File: src/rtl/sha2_message_pad_pkg.sv
// Shared types and constants for the SHA-2 message builder.
package sha2_msg_pkg;

  localparam int unsigned SHA256_BLOCK_W = 512;
  localparam int unsigned SHA512_BLOCK_W = 1024;

  typedef enum logic [1:0] {
    SCHEME_PAD  = 2'b00,
    SCHEME_PASS = 2'b01
  } scheme_e;

  localparam logic [1:0] ST_IDLE = 2'd0;
  localparam logic [1:0] ST_DATA = 2'd1;
  localparam logic [1:0] ST_PAD  = 2'd2;

  typedef enum logic [1:0] {
    S_IDLE = ST_IDLE,
    S_DATA = ST_DATA,
    S_PAD  = ST_PAD
  } state_e;

  function automatic int unsigned len_w(input int unsigned block_w);
    return block_w / 8;
  endfunction

endpackage

File: src/rtl/sha2_message_pad_if.sv
// Host-side and core-side handshakes of the SHA-2 message builder.
interface sha2_message_pad_if #(
  parameter int unsigned BLOCK_W = 512,
  parameter int unsigned SIZE_W  = 64
);
  logic [BLOCK_W-1:0] data_in;
  logic               data_in_valid;
  logic               data_in_ready;
  logic               data_in_last;
  logic [SIZE_W-1:0]  cfg_size;
  logic [1:0]         cfg_scheme;
  logic               cfg_last;
  logic               cfg_valid;
  logic               cfg_ready;
  logic [BLOCK_W-1:0] data_out;
  logic               data_out_valid;
  logic               data_out_ready;
  logic               data_out_last;
  logic               done;
  logic               err;

  modport master (
    output data_in, data_in_valid, data_in_last,
    output cfg_size, cfg_scheme, cfg_last, cfg_valid,
    output data_out_ready,
    input  data_in_ready, cfg_ready, data_out, data_out_valid, data_out_last, done, err
  );

  modport slave (
    input  data_in, data_in_valid, data_in_last,
    input  cfg_size, cfg_scheme, cfg_last, cfg_valid,
    input  data_out_ready,
    output data_in_ready, cfg_ready, data_out, data_out_valid, data_out_last, done, err
  );
endinterface

File: src/rtl/sha2_message_pad_block.sv
// Combinational padding of the final message beat and the trailing length block.
module sha2_pad_block #(
  parameter int unsigned BLOCK_W = 512,
  parameter int unsigned SIZE_W  = 64,
  parameter int unsigned LEN_W   = 64,
  parameter int unsigned LOG_BW  = $clog2(BLOCK_W)
) (
  input  logic [BLOCK_W-1:0] i_beat,
  input  logic [LOG_BW-1:0]  i_r,
  input  logic [SIZE_W-1:0]  i_size,
  input  logic               i_full,
  output logic [BLOCK_W-1:0] o_block,
  output logic               o_overflow,
  output logic [BLOCK_W-1:0] o_len_block
);
  localparam logic [BLOCK_W-1:0] TOP_ONE = {1'b1, {(BLOCK_W-1){1'b0}}};

  logic [BLOCK_W-1:0] w_keep;
  logic [BLOCK_W-1:0] w_one;
  logic [BLOCK_W-1:0] w_len;

  assign w_keep     = i_full ? '1 : ~({BLOCK_W{1'b1}} >> i_r);
  assign w_one      = i_full ? '0 : (TOP_ONE >> i_r);
  assign w_len      = BLOCK_W'(LEN_W'(i_size));
  // The length field fits only when the 1-bit lands above the low LEN_W bits.
  assign o_overflow = i_full | (i_r > LOG_BW'(BLOCK_W - LEN_W - 1));

  assign o_block     = (i_beat & w_keep) | w_one | (o_overflow ? '0 : w_len);
  assign o_len_block = (i_full ? TOP_ONE : '0) | w_len;

endmodule

File: src/rtl/sha2_message_pad.sv
// SHA-2 message builder: pads arbitrary-length messages into BLOCK_W-bit blocks.
// Optional framing check enabled by defining MESSAGE_BUILD_ERR_CHECK_EN.
module sha2_message_pad
  import sha2_msg_pkg::*;
#(
  parameter int unsigned BLOCK_W = SHA256_BLOCK_W,
  parameter int unsigned SIZE_W  = 64,
  parameter int unsigned LEN_W   = len_w(BLOCK_W)
) (
  input  logic clk,
  input  logic nrst,
  input  logic en,
  input  logic sync_rst,
  sha2_message_pad_if.slave bus
);
  localparam int unsigned LOG_BW = $clog2(BLOCK_W);
  localparam int unsigned CNT_W  = SIZE_W - LOG_BW + 1;

  state_e             r_state;
  logic [SIZE_W-1:0]  r_size;
  logic               r_pass;
  logic               r_job_last;
  logic [CNT_W-1:0]   r_cnt;
  logic [BLOCK_W-1:0] r_out;
  logic               r_out_valid;
  logic               r_out_last;
  logic               r_out_job_last;

  logic               w_out_free;
  logic               w_cfg_fire;
  logic               w_in_fire;
  logic               w_pad_fire;
  logic               w_out_fire;
  logic               w_final_beat;
  logic [LOG_BW-1:0]  w_r;
  logic               w_full;
  logic [CNT_W-1:0]   w_cnt_ceil;
  logic [CNT_W-1:0]   w_cnt_init;
  logic [BLOCK_W-1:0] w_padded;
  logic               w_overflow;
  logic [BLOCK_W-1:0] w_len_blk;

  assign w_out_free   = !r_out_valid || bus.data_out_ready;
  assign w_cfg_fire   = bus.cfg_valid && bus.cfg_ready;
  assign w_in_fire    = bus.data_in_valid && bus.data_in_ready;
  assign w_pad_fire   = en && (r_state == S_PAD) && w_out_free;
  assign w_out_fire   = en && r_out_valid && bus.data_out_ready;
  assign w_final_beat = (r_cnt == CNT_W'(1));
  assign w_r          = r_size[LOG_BW-1:0];
  assign w_full       = (r_size != '0) && (w_r == '0);

  assign w_cnt_ceil = CNT_W'(bus.cfg_size >> LOG_BW) + CNT_W'(|bus.cfg_size[LOG_BW-1:0]);
  assign w_cnt_init = (w_cnt_ceil == '0) ? CNT_W'(1) : w_cnt_ceil;

  assign bus.cfg_ready      = en && (r_state == S_IDLE);
  assign bus.data_in_ready  = en && (r_state == S_DATA) && w_out_free;
  assign bus.data_out       = r_out;
  assign bus.data_out_valid = r_out_valid;
  assign bus.data_out_last  = r_out_last;
  assign bus.done           = !sync_rst && w_out_fire && r_out_last && r_out_job_last;

  sha2_pad_block #(
    .BLOCK_W (BLOCK_W),
    .SIZE_W  (SIZE_W),
    .LEN_W   (LEN_W),
    .LOG_BW  (LOG_BW)
  ) u_pad (
    .i_beat      (bus.data_in),
    .i_r         (w_r),
    .i_size      (r_size),
    .i_full      (w_full),
    .o_block     (w_padded),
    .o_overflow  (w_overflow),
    .o_len_block (w_len_blk)
  );

  always_ff @(posedge clk or negedge nrst) begin
    if (!nrst) begin
      r_state        <= S_IDLE;
      r_size         <= '0;
      r_pass         <= 1'b0;
      r_job_last     <= 1'b0;
      r_cnt          <= '0;
      r_out          <= '0;
      r_out_valid    <= 1'b0;
      r_out_last     <= 1'b0;
      r_out_job_last <= 1'b0;
    end else if (sync_rst) begin
      r_state        <= S_IDLE;
      r_size         <= '0;
      r_pass         <= 1'b0;
      r_job_last     <= 1'b0;
      r_cnt          <= '0;
      r_out          <= '0;
      r_out_valid    <= 1'b0;
      r_out_last     <= 1'b0;
      r_out_job_last <= 1'b0;
    end else if (en) begin
      // A block leaving the register frees it; a load below in the same cycle wins.
      if (w_out_fire) r_out_valid <= 1'b0;
      case (r_state)
        S_IDLE: begin
          if (w_cfg_fire) begin
            r_size     <= bus.cfg_size;
            r_pass     <= (bus.cfg_scheme == SCHEME_PASS);
            r_job_last <= bus.cfg_last;
            r_cnt      <= w_cnt_init;
            r_state    <= S_DATA;
          end
        end
        S_DATA: begin
          if (w_in_fire) begin
            r_out_valid    <= 1'b1;
            r_out_job_last <= r_job_last;
            if (r_pass) begin
              r_out      <= bus.data_in;
              r_out_last <= bus.data_in_last;
              if (bus.data_in_last) r_state <= S_IDLE;
            end else if (!w_final_beat) begin
              r_out      <= bus.data_in;
              r_out_last <= 1'b0;
              r_cnt      <= r_cnt - CNT_W'(1);
            end else if (w_overflow) begin
              r_out      <= w_padded;
              r_out_last <= 1'b0;
              r_state    <= S_PAD;
            end else begin
              r_out      <= w_padded;
              r_out_last <= 1'b1;
              r_state    <= S_IDLE;
            end
          end
        end
        S_PAD: begin
          if (w_pad_fire) begin
            r_out          <= w_len_blk;
            r_out_last     <= 1'b1;
            r_out_valid    <= 1'b1;
            r_out_job_last <= r_job_last;
            r_state        <= S_IDLE;
          end
        end
        default: r_state <= S_IDLE;
      endcase
    end
  end

`ifdef MESSAGE_BUILD_ERR_CHECK_EN
  logic r_err;

  always_ff @(posedge clk or negedge nrst) begin
    if (!nrst) begin
      r_err <= 1'b0;
    end else if (sync_rst) begin
      r_err <= 1'b0;
    end else if (en) begin
      if ((r_state == S_DATA) && w_in_fire && !r_pass && (bus.data_in_last != w_final_beat))
        r_err <= 1'b1;
    end
  end

  assign bus.err = r_err;
`else
  assign bus.err = 1'b0;
`endif

endmodule

File: src/flat_wrapper.sv
// flat-port wrapper written by rule: the top's interface ports become plain ports
module sha2_message_pad_flat import sha2_msg_pkg::*;
#(
  parameter int unsigned BLOCK_W = SHA256_BLOCK_W,
  parameter int unsigned SIZE_W  = 64,
  parameter int unsigned LEN_W   = len_w(BLOCK_W)
)
  (clk, nrst, en, sync_rst, bus_data_in, bus_data_in_valid, bus_data_in_last, bus_cfg_size, bus_cfg_scheme, bus_cfg_last, bus_cfg_valid, bus_data_out_ready, bus_data_in_ready, bus_cfg_ready, bus_data_out, bus_data_out_valid, bus_data_out_last, bus_done, bus_err);
  sha2_message_pad_if #(.BLOCK_W(BLOCK_W), .SIZE_W(SIZE_W)) bus_i ();
  input  logic clk;
  input  logic nrst;
  input  logic en;
  input  logic sync_rst;
  input wire logic [$bits(bus_i.data_in)-1:0] bus_data_in;
  input wire logic [$bits(bus_i.data_in_valid)-1:0] bus_data_in_valid;
  input wire logic [$bits(bus_i.data_in_last)-1:0] bus_data_in_last;
  input wire logic [$bits(bus_i.cfg_size)-1:0] bus_cfg_size;
  input wire logic [$bits(bus_i.cfg_scheme)-1:0] bus_cfg_scheme;
  input wire logic [$bits(bus_i.cfg_last)-1:0] bus_cfg_last;
  input wire logic [$bits(bus_i.cfg_valid)-1:0] bus_cfg_valid;
  input wire logic [$bits(bus_i.data_out_ready)-1:0] bus_data_out_ready;
  output wire logic [$bits(bus_i.data_in_ready)-1:0] bus_data_in_ready;
  output wire logic [$bits(bus_i.cfg_ready)-1:0] bus_cfg_ready;
  output wire logic [$bits(bus_i.data_out)-1:0] bus_data_out;
  output wire logic [$bits(bus_i.data_out_valid)-1:0] bus_data_out_valid;
  output wire logic [$bits(bus_i.data_out_last)-1:0] bus_data_out_last;
  output wire logic [$bits(bus_i.done)-1:0] bus_done;
  output wire logic [$bits(bus_i.err)-1:0] bus_err;
  assign bus_i.data_in = bus_data_in;
  assign bus_i.data_in_valid = bus_data_in_valid;
  assign bus_i.data_in_last = bus_data_in_last;
  assign bus_i.cfg_size = bus_cfg_size;
  assign bus_i.cfg_scheme = bus_cfg_scheme;
  assign bus_i.cfg_last = bus_cfg_last;
  assign bus_i.cfg_valid = bus_cfg_valid;
  assign bus_i.data_out_ready = bus_data_out_ready;
  assign bus_data_in_ready = bus_i.data_in_ready;
  assign bus_cfg_ready = bus_i.cfg_ready;
  assign bus_data_out = bus_i.data_out;
  assign bus_data_out_valid = bus_i.data_out_valid;
  assign bus_data_out_last = bus_i.data_out_last;
  assign bus_done = bus_i.done;
  assign bus_err = bus_i.err;
  sha2_message_pad #(.BLOCK_W(BLOCK_W), .SIZE_W(SIZE_W), .LEN_W(LEN_W)) u_core (.clk(clk), .nrst(nrst), .en(en), .sync_rst(sync_rst), .bus(bus_i));
endmodule
File: config.mk
export PLATFORM = ihp-sg13g2
export DESIGN_NAME = sha2_message_pad_flat
export DESIGN_NICKNAME = d
export VERILOG_FILES = /design/src/rtl/sha2_message_pad_pkg.sv /design/src/rtl/sha2_message_pad_if.sv /design/src/rtl/sha2_message_pad_block.sv /design/src/rtl/sha2_message_pad.sv /design/src/flat_wrapper.sv
export SDC_FILE = /design/constraint.sdc
export NUM_CORES = 2
export LEC_CHECK = 0
export ABC_AREA = 1
export BUFFER_PORTS_ARGS = -buffer_cell sg13g2_buf_2
export CAP_MARGIN = 15
export CELL_PAD_IN_SITES_DETAIL_PLACEMENT = 1
export CELL_PAD_IN_SITES_GLOBAL_PLACEMENT = 1
export CORE_ASPECT_RATIO = 0.9
export CORE_MARGIN = 30
export CORE_UTILIZATION = 45
export CTS_BUF_LIST = sg13g2_buf_8
export DETAILED_ROUTE_END_ITERATION = 8
export PLACE_DENSITY = 0.95
export SLEW_MARGIN = 5
export SYNTH_ARGS = -nofsm -noshare
export SYNTH_HDL_FRONTEND = slang
export SYNTH_SLANG_ARGS = --single-unit
export TNS_END_PERCENT = 10
File: constraint.sdc
create_clock -name clk -period 7.1 [get_ports clk]
set_clock_uncertainty 0.05 [all_clocks]
set_input_delay 1.42 -clock clk [delete_from_list [all_inputs] [get_ports clk]]
set_output_delay 1.42 -clock clk [all_outputs]
set_load 0.05 [all_outputs]
* Word-level counts from Yosys, hierarchy flattened
Cells that the tools add are included.
** Cells by class
- Add/subtract/negate cells :: 2
- $lt $le $gt $ge :: 1
- Equal/unequal tests :: 11
- Shift operators :: 2
- Muxes and demuxes :: 60
- Bitwise logic cells :: 6
- Reductions and logical operators :: 30
** Operators with widths (count)
- 512-bit two-way mux :: 9
- 512-bit by 64-bit OR with 512-bit output :: 2
- 512-bit one-hot mux with 2 select lines :: 1
- 512-bit by 9-bit right shift with 512-bit output (first input constant) :: 2
- 512-bit AND :: 1
- 512-bit inverter :: 1
- 512-bit OR :: 1
- 56-bit two-way mux :: 7
- 64-bit two-way mux :: 5
- 56-bit one-hot mux with 2 select lines :: 1
- 64-bit nonzero test :: 1
- 55-bit by 1-bit adder with 56-bit output :: 1
- 56-bit by 1-bit equality test with 1-bit output (second input constant) :: 1
- 56-bit logical NOT :: 1
- 56-bit by 1-bit subtractor with 56-bit output (second input constant) :: 1
- 1-bit two-way mux :: 24
- 2-bit two-way mux :: 9
- 1-bit logical AND :: 13
- 6-bit AND reduction :: 2
- 9-bit > comparator (second input constant) :: 1
- 9-bit logical NOT :: 1
- 3-bit by 2-bit != test with 1-bit output (second input constant) :: 3
- 9-bit OR reduction :: 1
- 3-bit != test (second input constant) :: 2
- 14 further kinds :: 21
** Storage, ports and cells
- Flip-flop bits (word level) :: 639
- Bits of input ports :: 587
- Output and inout bits :: 518
- Logic and storage cells :: 121

* Logic depth before layout (Yosys ltp)
- Word-level depth :: 12
- Mapped depth :: 32
- Mapped depth without buffers :: 30

* Modules after synthesis
From an unflattened synthesis, not the netlist that was laid out.
** Unflattened totals
- Cell total of the unflattened synthesis :: 8265
- Area, all modules :: 93673.0 um^2
** By module, submodules not included
- sha2_message_pad :: instances 1, cells each 5578, area each 71211.6 um^2, sequential area each 31303.8 um^2
- sha2_pad_block :: instances 1, cells each 2687, area each 22461.4 um^2, sequential area each 0.0 um^2

* Least setup slack after synthesis
Ideal clock, no wire load.
- Kind :: input port to flip-flop
- Start :: in bus_cfg_size[0]
- End :: reg u_core.r_cnt[0]
- Arrival :: 3.609 ns
- Data required time :: 6.927 ns
- Setup slack :: 3.318 ns
- Stages on the path :: 28
- Path buffers :: 6
- Cell sequence :: nor2_1 > nor2b_1 > nand2_1 > nand4_1 > buf_2 > nor3_2 > nand4_1 > buf_1 > nor3_1 > buf_2 > nand4_1 > buf_2 > nor3_2 > nand2_1 > nor2b_1 > buf_2 > nand2_1 > nor2b_1 > buf_2 > xnor2_1 > nand2_1 > nor2_1 > nand3_1 > nor2_1 > nand2_1 > nand2_1 > nand2_1 > a21oi_1
** On the way
- Cells in the longest elaborated chain, start to end :: 8
** RTL lines
- start: declaration :: RTL line flat_wrapper.sv:17 : input wire logic [$bits(bus_i.cfg_size)-1:0] bus_cfg_size;
- 9-bit OR reduction * :: RTL line sha2_message_pad.sv:52 : assign w_cnt_ceil = CNT_W'(bus.cfg_size >> LOG_BW) + CNT_W'(|bus.cfg_size[LOG_BW-1:0]);
- 55-bit by 1-bit adder with 56-bit output * :: RTL line sha2_message_pad.sv:52
- 56-bit logical NOT :: RTL line sha2_message_pad.sv:53 : assign w_cnt_init = (w_cnt_ceil == '0) ? CNT_W'(1) : w_cnt_ceil;
- 56-bit two-way mux * :: RTL line sha2_message_pad.sv:53
- 56-bit two-way mux * :: RTL line sha2_message_pad.sv:103 : if (w_cfg_fire) begin
- 56-bit one-hot mux with 2 select lines * :: RTL line sha2_message_pad.sv:101 : case (r_state)
- 56-bit two-way mux * :: RTL line sha2_message_pad.sv:98 : end else if (en) begin
- 56-bit two-way mux * :: RTL line sha2_message_pad.sv:88 : end else if (sync_rst) begin
- end signal: assignment :: RTL line sha2_message_pad.sv:107 : r_cnt <= w_cnt_init;
- end signal: assignment :: RTL line sha2_message_pad.sv:122 : r_cnt <= r_cnt - CNT_W'(1);
- end: declaration :: RTL line sha2_message_pad.sv:23 : logic [CNT_W-1:0] r_cnt;
Every way passes the cells marked *; elsewhere a longest branch is shown, timed or not. The select of a mux whose other input is x is not followed.
A chain may end at the register's enable or synchronous reset.

* Final worst setup path
- Start :: reg u_core.r_size[2]
- End :: reg u_core.r_out[184], in the netlist u_core.bus.data_out[184]
** On the way
- Cells in the longest elaborated chain, start to end :: 12
- Elaborated cells between the ends (all ways) :: 17
- Those cells by class :: 2 x shift; 8 x mux; 4 x bitwise; 3 x reduce/logical
** RTL lines
- start: declaration :: RTL line sha2_message_pad.sv:20 : logic [SIZE_W-1:0] r_size;
- start signal: assignment :: RTL line sha2_message_pad.sv:104 : r_size <= bus.cfg_size;
- 512-bit by 9-bit right shift with 512-bit output (tied with other cells) :: RTL line sha2_message_pad_block.sv:22 : assign w_keep = i_full ? '1 : ~({BLOCK_W{1'b1}} >> i_r);
- 512-bit inverter / 1-bit logical AND (equally long branches) :: RTL line sha2_message_pad_block.sv:22, sha2_message_pad.sv:50
- 512-bit two-way mux :: RTL line sha2_message_pad_block.sv:22
- 512-bit AND :: RTL line sha2_message_pad_block.sv:28 : assign o_block = (i_beat & w_keep) | w_one | (o_overflow ? '0 : w_len);
- 512-bit OR * :: RTL line sha2_message_pad_block.sv:28
- 512-bit by 64-bit OR with 512-bit output * :: RTL line sha2_message_pad_block.sv:28
- 512-bit two-way mux * :: RTL line sha2_message_pad.sv:119 : end else if (!w_final_beat) begin
- 512-bit two-way mux * :: RTL line sha2_message_pad.sv:115 : if (r_pass) begin
- 512-bit two-way mux * :: RTL line sha2_message_pad.sv:112 : if (w_in_fire) begin
- 512-bit one-hot mux with 2 select lines * :: RTL line sha2_message_pad.sv:101
- 512-bit two-way mux * :: RTL line sha2_message_pad.sv:98
- 512-bit two-way mux * :: RTL line sha2_message_pad.sv:88
- end signal: assignment :: RTL line sha2_message_pad.sv:116 : r_out <= bus.data_in;
- end signal: assignment :: RTL line sha2_message_pad.sv:120 : r_out <= bus.data_in;
- end signal: assignment :: RTL line sha2_message_pad.sv:124 : r_out <= w_padded;
- end: declaration :: RTL line sha2_message_pad.sv:24 : logic [BLOCK_W-1:0] r_out;
Marked as above.

==> tab_implementation.tex <==
\begin{tabular}{lr}
\hline
Metric & Value \\
\hline
\multicolumn{2}{l}{\textbf{Placement}} \\
Dpl hpwl & 338000 um \\
Area of placed instances & roughly 83000 um2 \\
Port-buffer cells & between 1000 and 1500 \\
Gpl congestion & slightly above 0.7 \\
Placed Instances & between 6000 and 7000 \\
\multicolumn{2}{l}{\textbf{Timing}} \\
Number of setup violations in the final report & 0 \\
Crit share post-route & between 80\% and 90\% \\
Setup repair after global routing missed its margin & false \\
FMAX & 160 MHz \\
Final sum of negative setup slack & 0 ns \\
Post-layout min period & 6.26 ns \\
Fin. Hold Viols & 0 \\
Worst slew pin tran & 0.887 ns \\
Tightest slew margin relative to the limit & $\sim$65\% \\
Number of max-fanout violations in the final report & 1 \\
Number of max-slew violations in the final report & 0 \\
\multicolumn{2}{l}{\textbf{Power}} \\
Power after layout & around 15 mW \\
Peak supply drop & a little under 5 mV \\
Power density over the cells & roughly 180 nW/um2 \\
Static leakage & 4200 nW \\
\multicolumn{2}{l}{\textbf{Cells and area}} \\
Layout Cell Area excl Fill & about 86000 um2 \\
Area growth from synthesis to final layout & 18.5\% \\
Fill cell instance count of the final layout & 12000 \\
Post-layout util & between 50\% and 60\% \\
Count of placed standard cells in the final layout, fillers left out & around 7000 \\
Most frequent cells in the layout & 1227 x o21ai\_1, 1103 x buf\_2, 811 x nand2\_1 \\
\# nets final & 7668 \\
Share of final-layout standard cells stronger than drive strength 1 & 17.6\% \\
Leading cell type in the layout, fill and taps excluded & o21ai\_1 \\
\multicolumn{2}{l}{\textbf{Route}} \\
DRC violation total after the first TritonRoute iteration & around 7900 \\
Routed length per instance & between 50 and 60 um \\
Total Metal3 wirelength after detailed routing & $\sim$170000 um \\
Metal2 layer wirelength in the final routing & approximately 150000 um \\
DRC errors left & 0 \\
DR vias & 55300 \\
Uppermost layer routed & Metal5 \\
DR vias/cell & approximately 8 \\
Final Routed Wirelength & between 300000 and 400000 um \\
Remaining number of nets flagged by the antenna check after routing & 0 \\
Number of iterations in the first detailed-routing pass & 5 \\
Metal4 Routed Length & approximately 59000 um \\
\multicolumn{2}{l}{\textbf{Floorplan}} \\
Area enclosed by the die boundary & between 200000 and 250000 um2 \\
Die width & $\sim$480 um \\
Core outline area & between 150000 and 200000 um2 \\
Starting utilization of the core area & 45.5\% \\
I/O pin cnt & approximately 1100 \\
Floorplan die height & about 440 um \\
Num tapcells & 0 \\
Number of rows in the core area & 100 \\
\multicolumn{2}{l}{\textbf{Global routing}} \\
Number of global-route vias before repair & between 50000 and 60000 \\
Global-route congestion overflow total & 0 \\
GRT Overall Usage & between 20 and 25\% \\
Wire length of the first global-routing pass & roughly 520000 um \\
Pin count of the biggest net entering global routing & 17 \\
Number of antenna violations at the first check in global routing & 12 \\
\multicolumn{2}{l}{\textbf{Worst hold path}} \\
Path type of the worst min-delay path & reg2reg \\
Hold Path Depth & 2 \\
Min-delay src & u\_core.bus.data\_out[298]\$\_DFFE\_PN0P\_ \\
Endpoint of the worst hold-timing path & u\_core.bus.data\_out[298]\$\_DFFE\_PN0P\_ \\
\multicolumn{2}{l}{\textbf{Synthesis}} \\
Instance count of the mapped netlist & 5764 \\
Total nets after synthesis & 6351 \\
Post-synth top area share & a little over two fifths \\
Register area share after synthesis & a little over two fifths \\
Number of warning messages in the yosys log & 1 \\
FF+latch count, synth & about 640 \\
Area of the mapped netlist & a little over 70000 um2 \\
Distinct cells, synth & 34 \\
Post-synthesis area per instance & $\sim$13 um2 \\
Library cell occupying the most area in the post-synthesis netlist & dfrbpq\_1 \\
Cell types occupying the most area after synthesis & dfrbpq\_1 43\%, o21ai\_1 15\%, nand2\_1 8.1\%, nor2\_1 7.2\%, inv\_1 5.9\% \\
\multicolumn{2}{l}{\textbf{Critical path}} \\
FF-to-FF setup slack & 0.84 ns \\
FF-to-FF End & u\_core.bus.data\_out[184]\$\_DFFE\_PN0P\_ \\
Critical setup path kind & reg2reg \\
Critical path data required time & around 7.4 ns \\
Data arrival, critical path & around 6.5 ns \\
Nature of the critical path startpoint & flip-flop \\
RR Startpoint & u\_core.r\_size[2]\$\_DFFE\_PN0P\_ \\
Max FO, Critical Path & 8 \\
Endpoint kind of the worst setup timing path & flip-flop \\
Cell depth of the worst flop-to-flop path & 22 \\
\multicolumn{2}{l}{\textbf{Run status}} \\
Run status & finished, violations left \\
Failing checks & fanout limit \\
\multicolumn{2}{l}{\textbf{Run}} \\
Count of maximum capacitance violations & 0 \\
\multicolumn{2}{l}{\textbf{Clocking}} \\
Postcts setup bufs & 0 \\
Worst-Skew Late Latency & slightly above 0.4 ns \\
Clock root buffer & buf\_8 \\
Number of clock sinks & 639 \\
Number of buffers inserted during clock tree synthesis & $\sim$100 \\
Clock tree from TritonCTS & built \\
Max Buffers Root-to-Sink & 3 \\
Cts repair resizes & 0 \\
Number of buffers inserted for hold repair after clock tree synthesis & 0 \\
H-tree levels & 4 \\
Clock-pin transition on the worst setup and hold timing paths & roughly 0.04 ns \\
\hline
\end{tabular}
[routing by layer]
metal / up-vias / GRT usage (%)
Metal2: 26400 / 48.4
Metal3: 5897 / 36.7
Metal4: 929 / 5.94
Metal1: 22000 / -
Metal5: - / 2.21
[worst max-delay path, stage by stage (launching register included)]
cell	delay [ns]
dfrbpq_1	0.30
nor2_1	0.58
inv_1	0.40
nor2_1	0.55
inv_1	0.46
nor2_1	0.13
inv_1	0.13
nor2_1	0.08
inv_1	0.08
nor4_1	0.21
nor2_1	0.23
inv_2	0.13
nand3_1	0.52
nor2_1	0.57
inv_1	0.17
buf_1	0.19
buf_1	0.22
buf_1	0.21
buf_1	0.22
o21ai_1	0.31
o21ai_1	0.24
nand2_1	0.10
o21ai_1	0.05
[worst max path at each step]
stage | depth (start not counted) | end | from
6_report | 22 | u_core.bus.data_out[184]$_DFFE_PN0P_ | u_core.r_size[2]$_DFFE_PN0P_
3_5_place_dp | 22 | u_core.bus.data_out[184]$_DFFE_PN0P_ | u_core.r_size[2]$_DFFE_PN0P_
4_1_cts | 22 | u_core.bus.data_out[184]$_DFFE_PN0P_ | u_core.r_size[2]$_DFFE_PN0P_
5_1_grt | 22 | u_core.bus.data_out[184]$_DFFE_PN0P_ | u_core.r_size[2]$_DFFE_PN0P_
2_1_floorplan | 28 | u_core.r_cnt[0]$_DFFE_PN0P_ | bus_cfg_size[0]
3_3_place_gp | 22 | u_core.bus.data_out[184]$_DFFE_PN0P_ | u_core.r_size[2]$_DFFE_PN0P_
[cells by family (layout without fill, tap and decap cells)]
family / count (synthesis) / count (layout) / share of synthesized area, %
AND/OR/NAND/NOR: 1938 / 1938 / 20.6
XOR/XNOR: 54 / 54 / 1.08
buffers and inverters: 1275 / 2612 / 10.9
flip-flops: 639 / 639 / 43.0
other: 1 / 9 / 0.00997
multiplexers: 1 / 1 / 0.0249
AO/OA/AOI/OAI: 1856 / 1856 / 24.3
[cell usage after synthesis (all sizes together)]
master / number
or2: 1
nor2: 734
a221oi: 7
xor2: 8
nand3b: 3
a21oi: 268
nand2: 819
nor4: 29
a21o: 91
a22oi: 263
o21ai: 1227
nand3: 163
dfrbpq: 639
tielo: 1
nor3: 78
xnor2: 46
buf: 478
mux2: 1
inv: 797
and3: 2
nand4: 39
nand2b: 28
and2: 6
nor2b: 36
[final cells by class]
class / instances / area, um2 / share of cell area [%]
timing repair buffer: 1695 / 14300 / 16.6
clock buffer: 113 / 2670 / 3.09
inverter: 797 / 4360 / 5.06
sequential: 639 / 31300 / 36.3
antenna: 8 / 43.5 / 0.0505
tie: 1 / 7.26 / 0.00842
clock inverter: 7 / 41.7 / 0.0484
multi-input combinational: 3849 / 33500 / 38.9
[where the power goes]
part	switching (mW)	internal (mW)	total, mW
clock	1.08	1.17	2.25
sequential	0.646	6.63	7.27
combinational	4.42	1.33	5.75
total	6.14	9.13	15.3
[state kept, by name, indices dropped and copies added, names as in the netlist]
| name | cells |
|---|---|
| u_core.r_state | 2 |
| u_core.bus.data_out | 512 |
| u_core.bus.data_out_valid | 1 |
| u_core.r_size | 64 |
| u_core.r_job_last | 1 |
| u_core.r_pass | 1 |
| u_core.r_cnt | 56 |
| u_core.bus.data_out_last | 1 |
| u_core.r_out_job_last | 1 |
[stage by stage]
stage / setup slack (ns) / hold WS (ns)
after CTS: 1.44 / 0.242
final: 0.842 / 0.244
after global routing: 0.968 / 0.252
after detailed placement: 1.45 / 0.231
after floorplan: 3.32 / 0.228
after global placement: 1.34 / 0.227
Note: power is estimated with default switching activity, not from simulation.
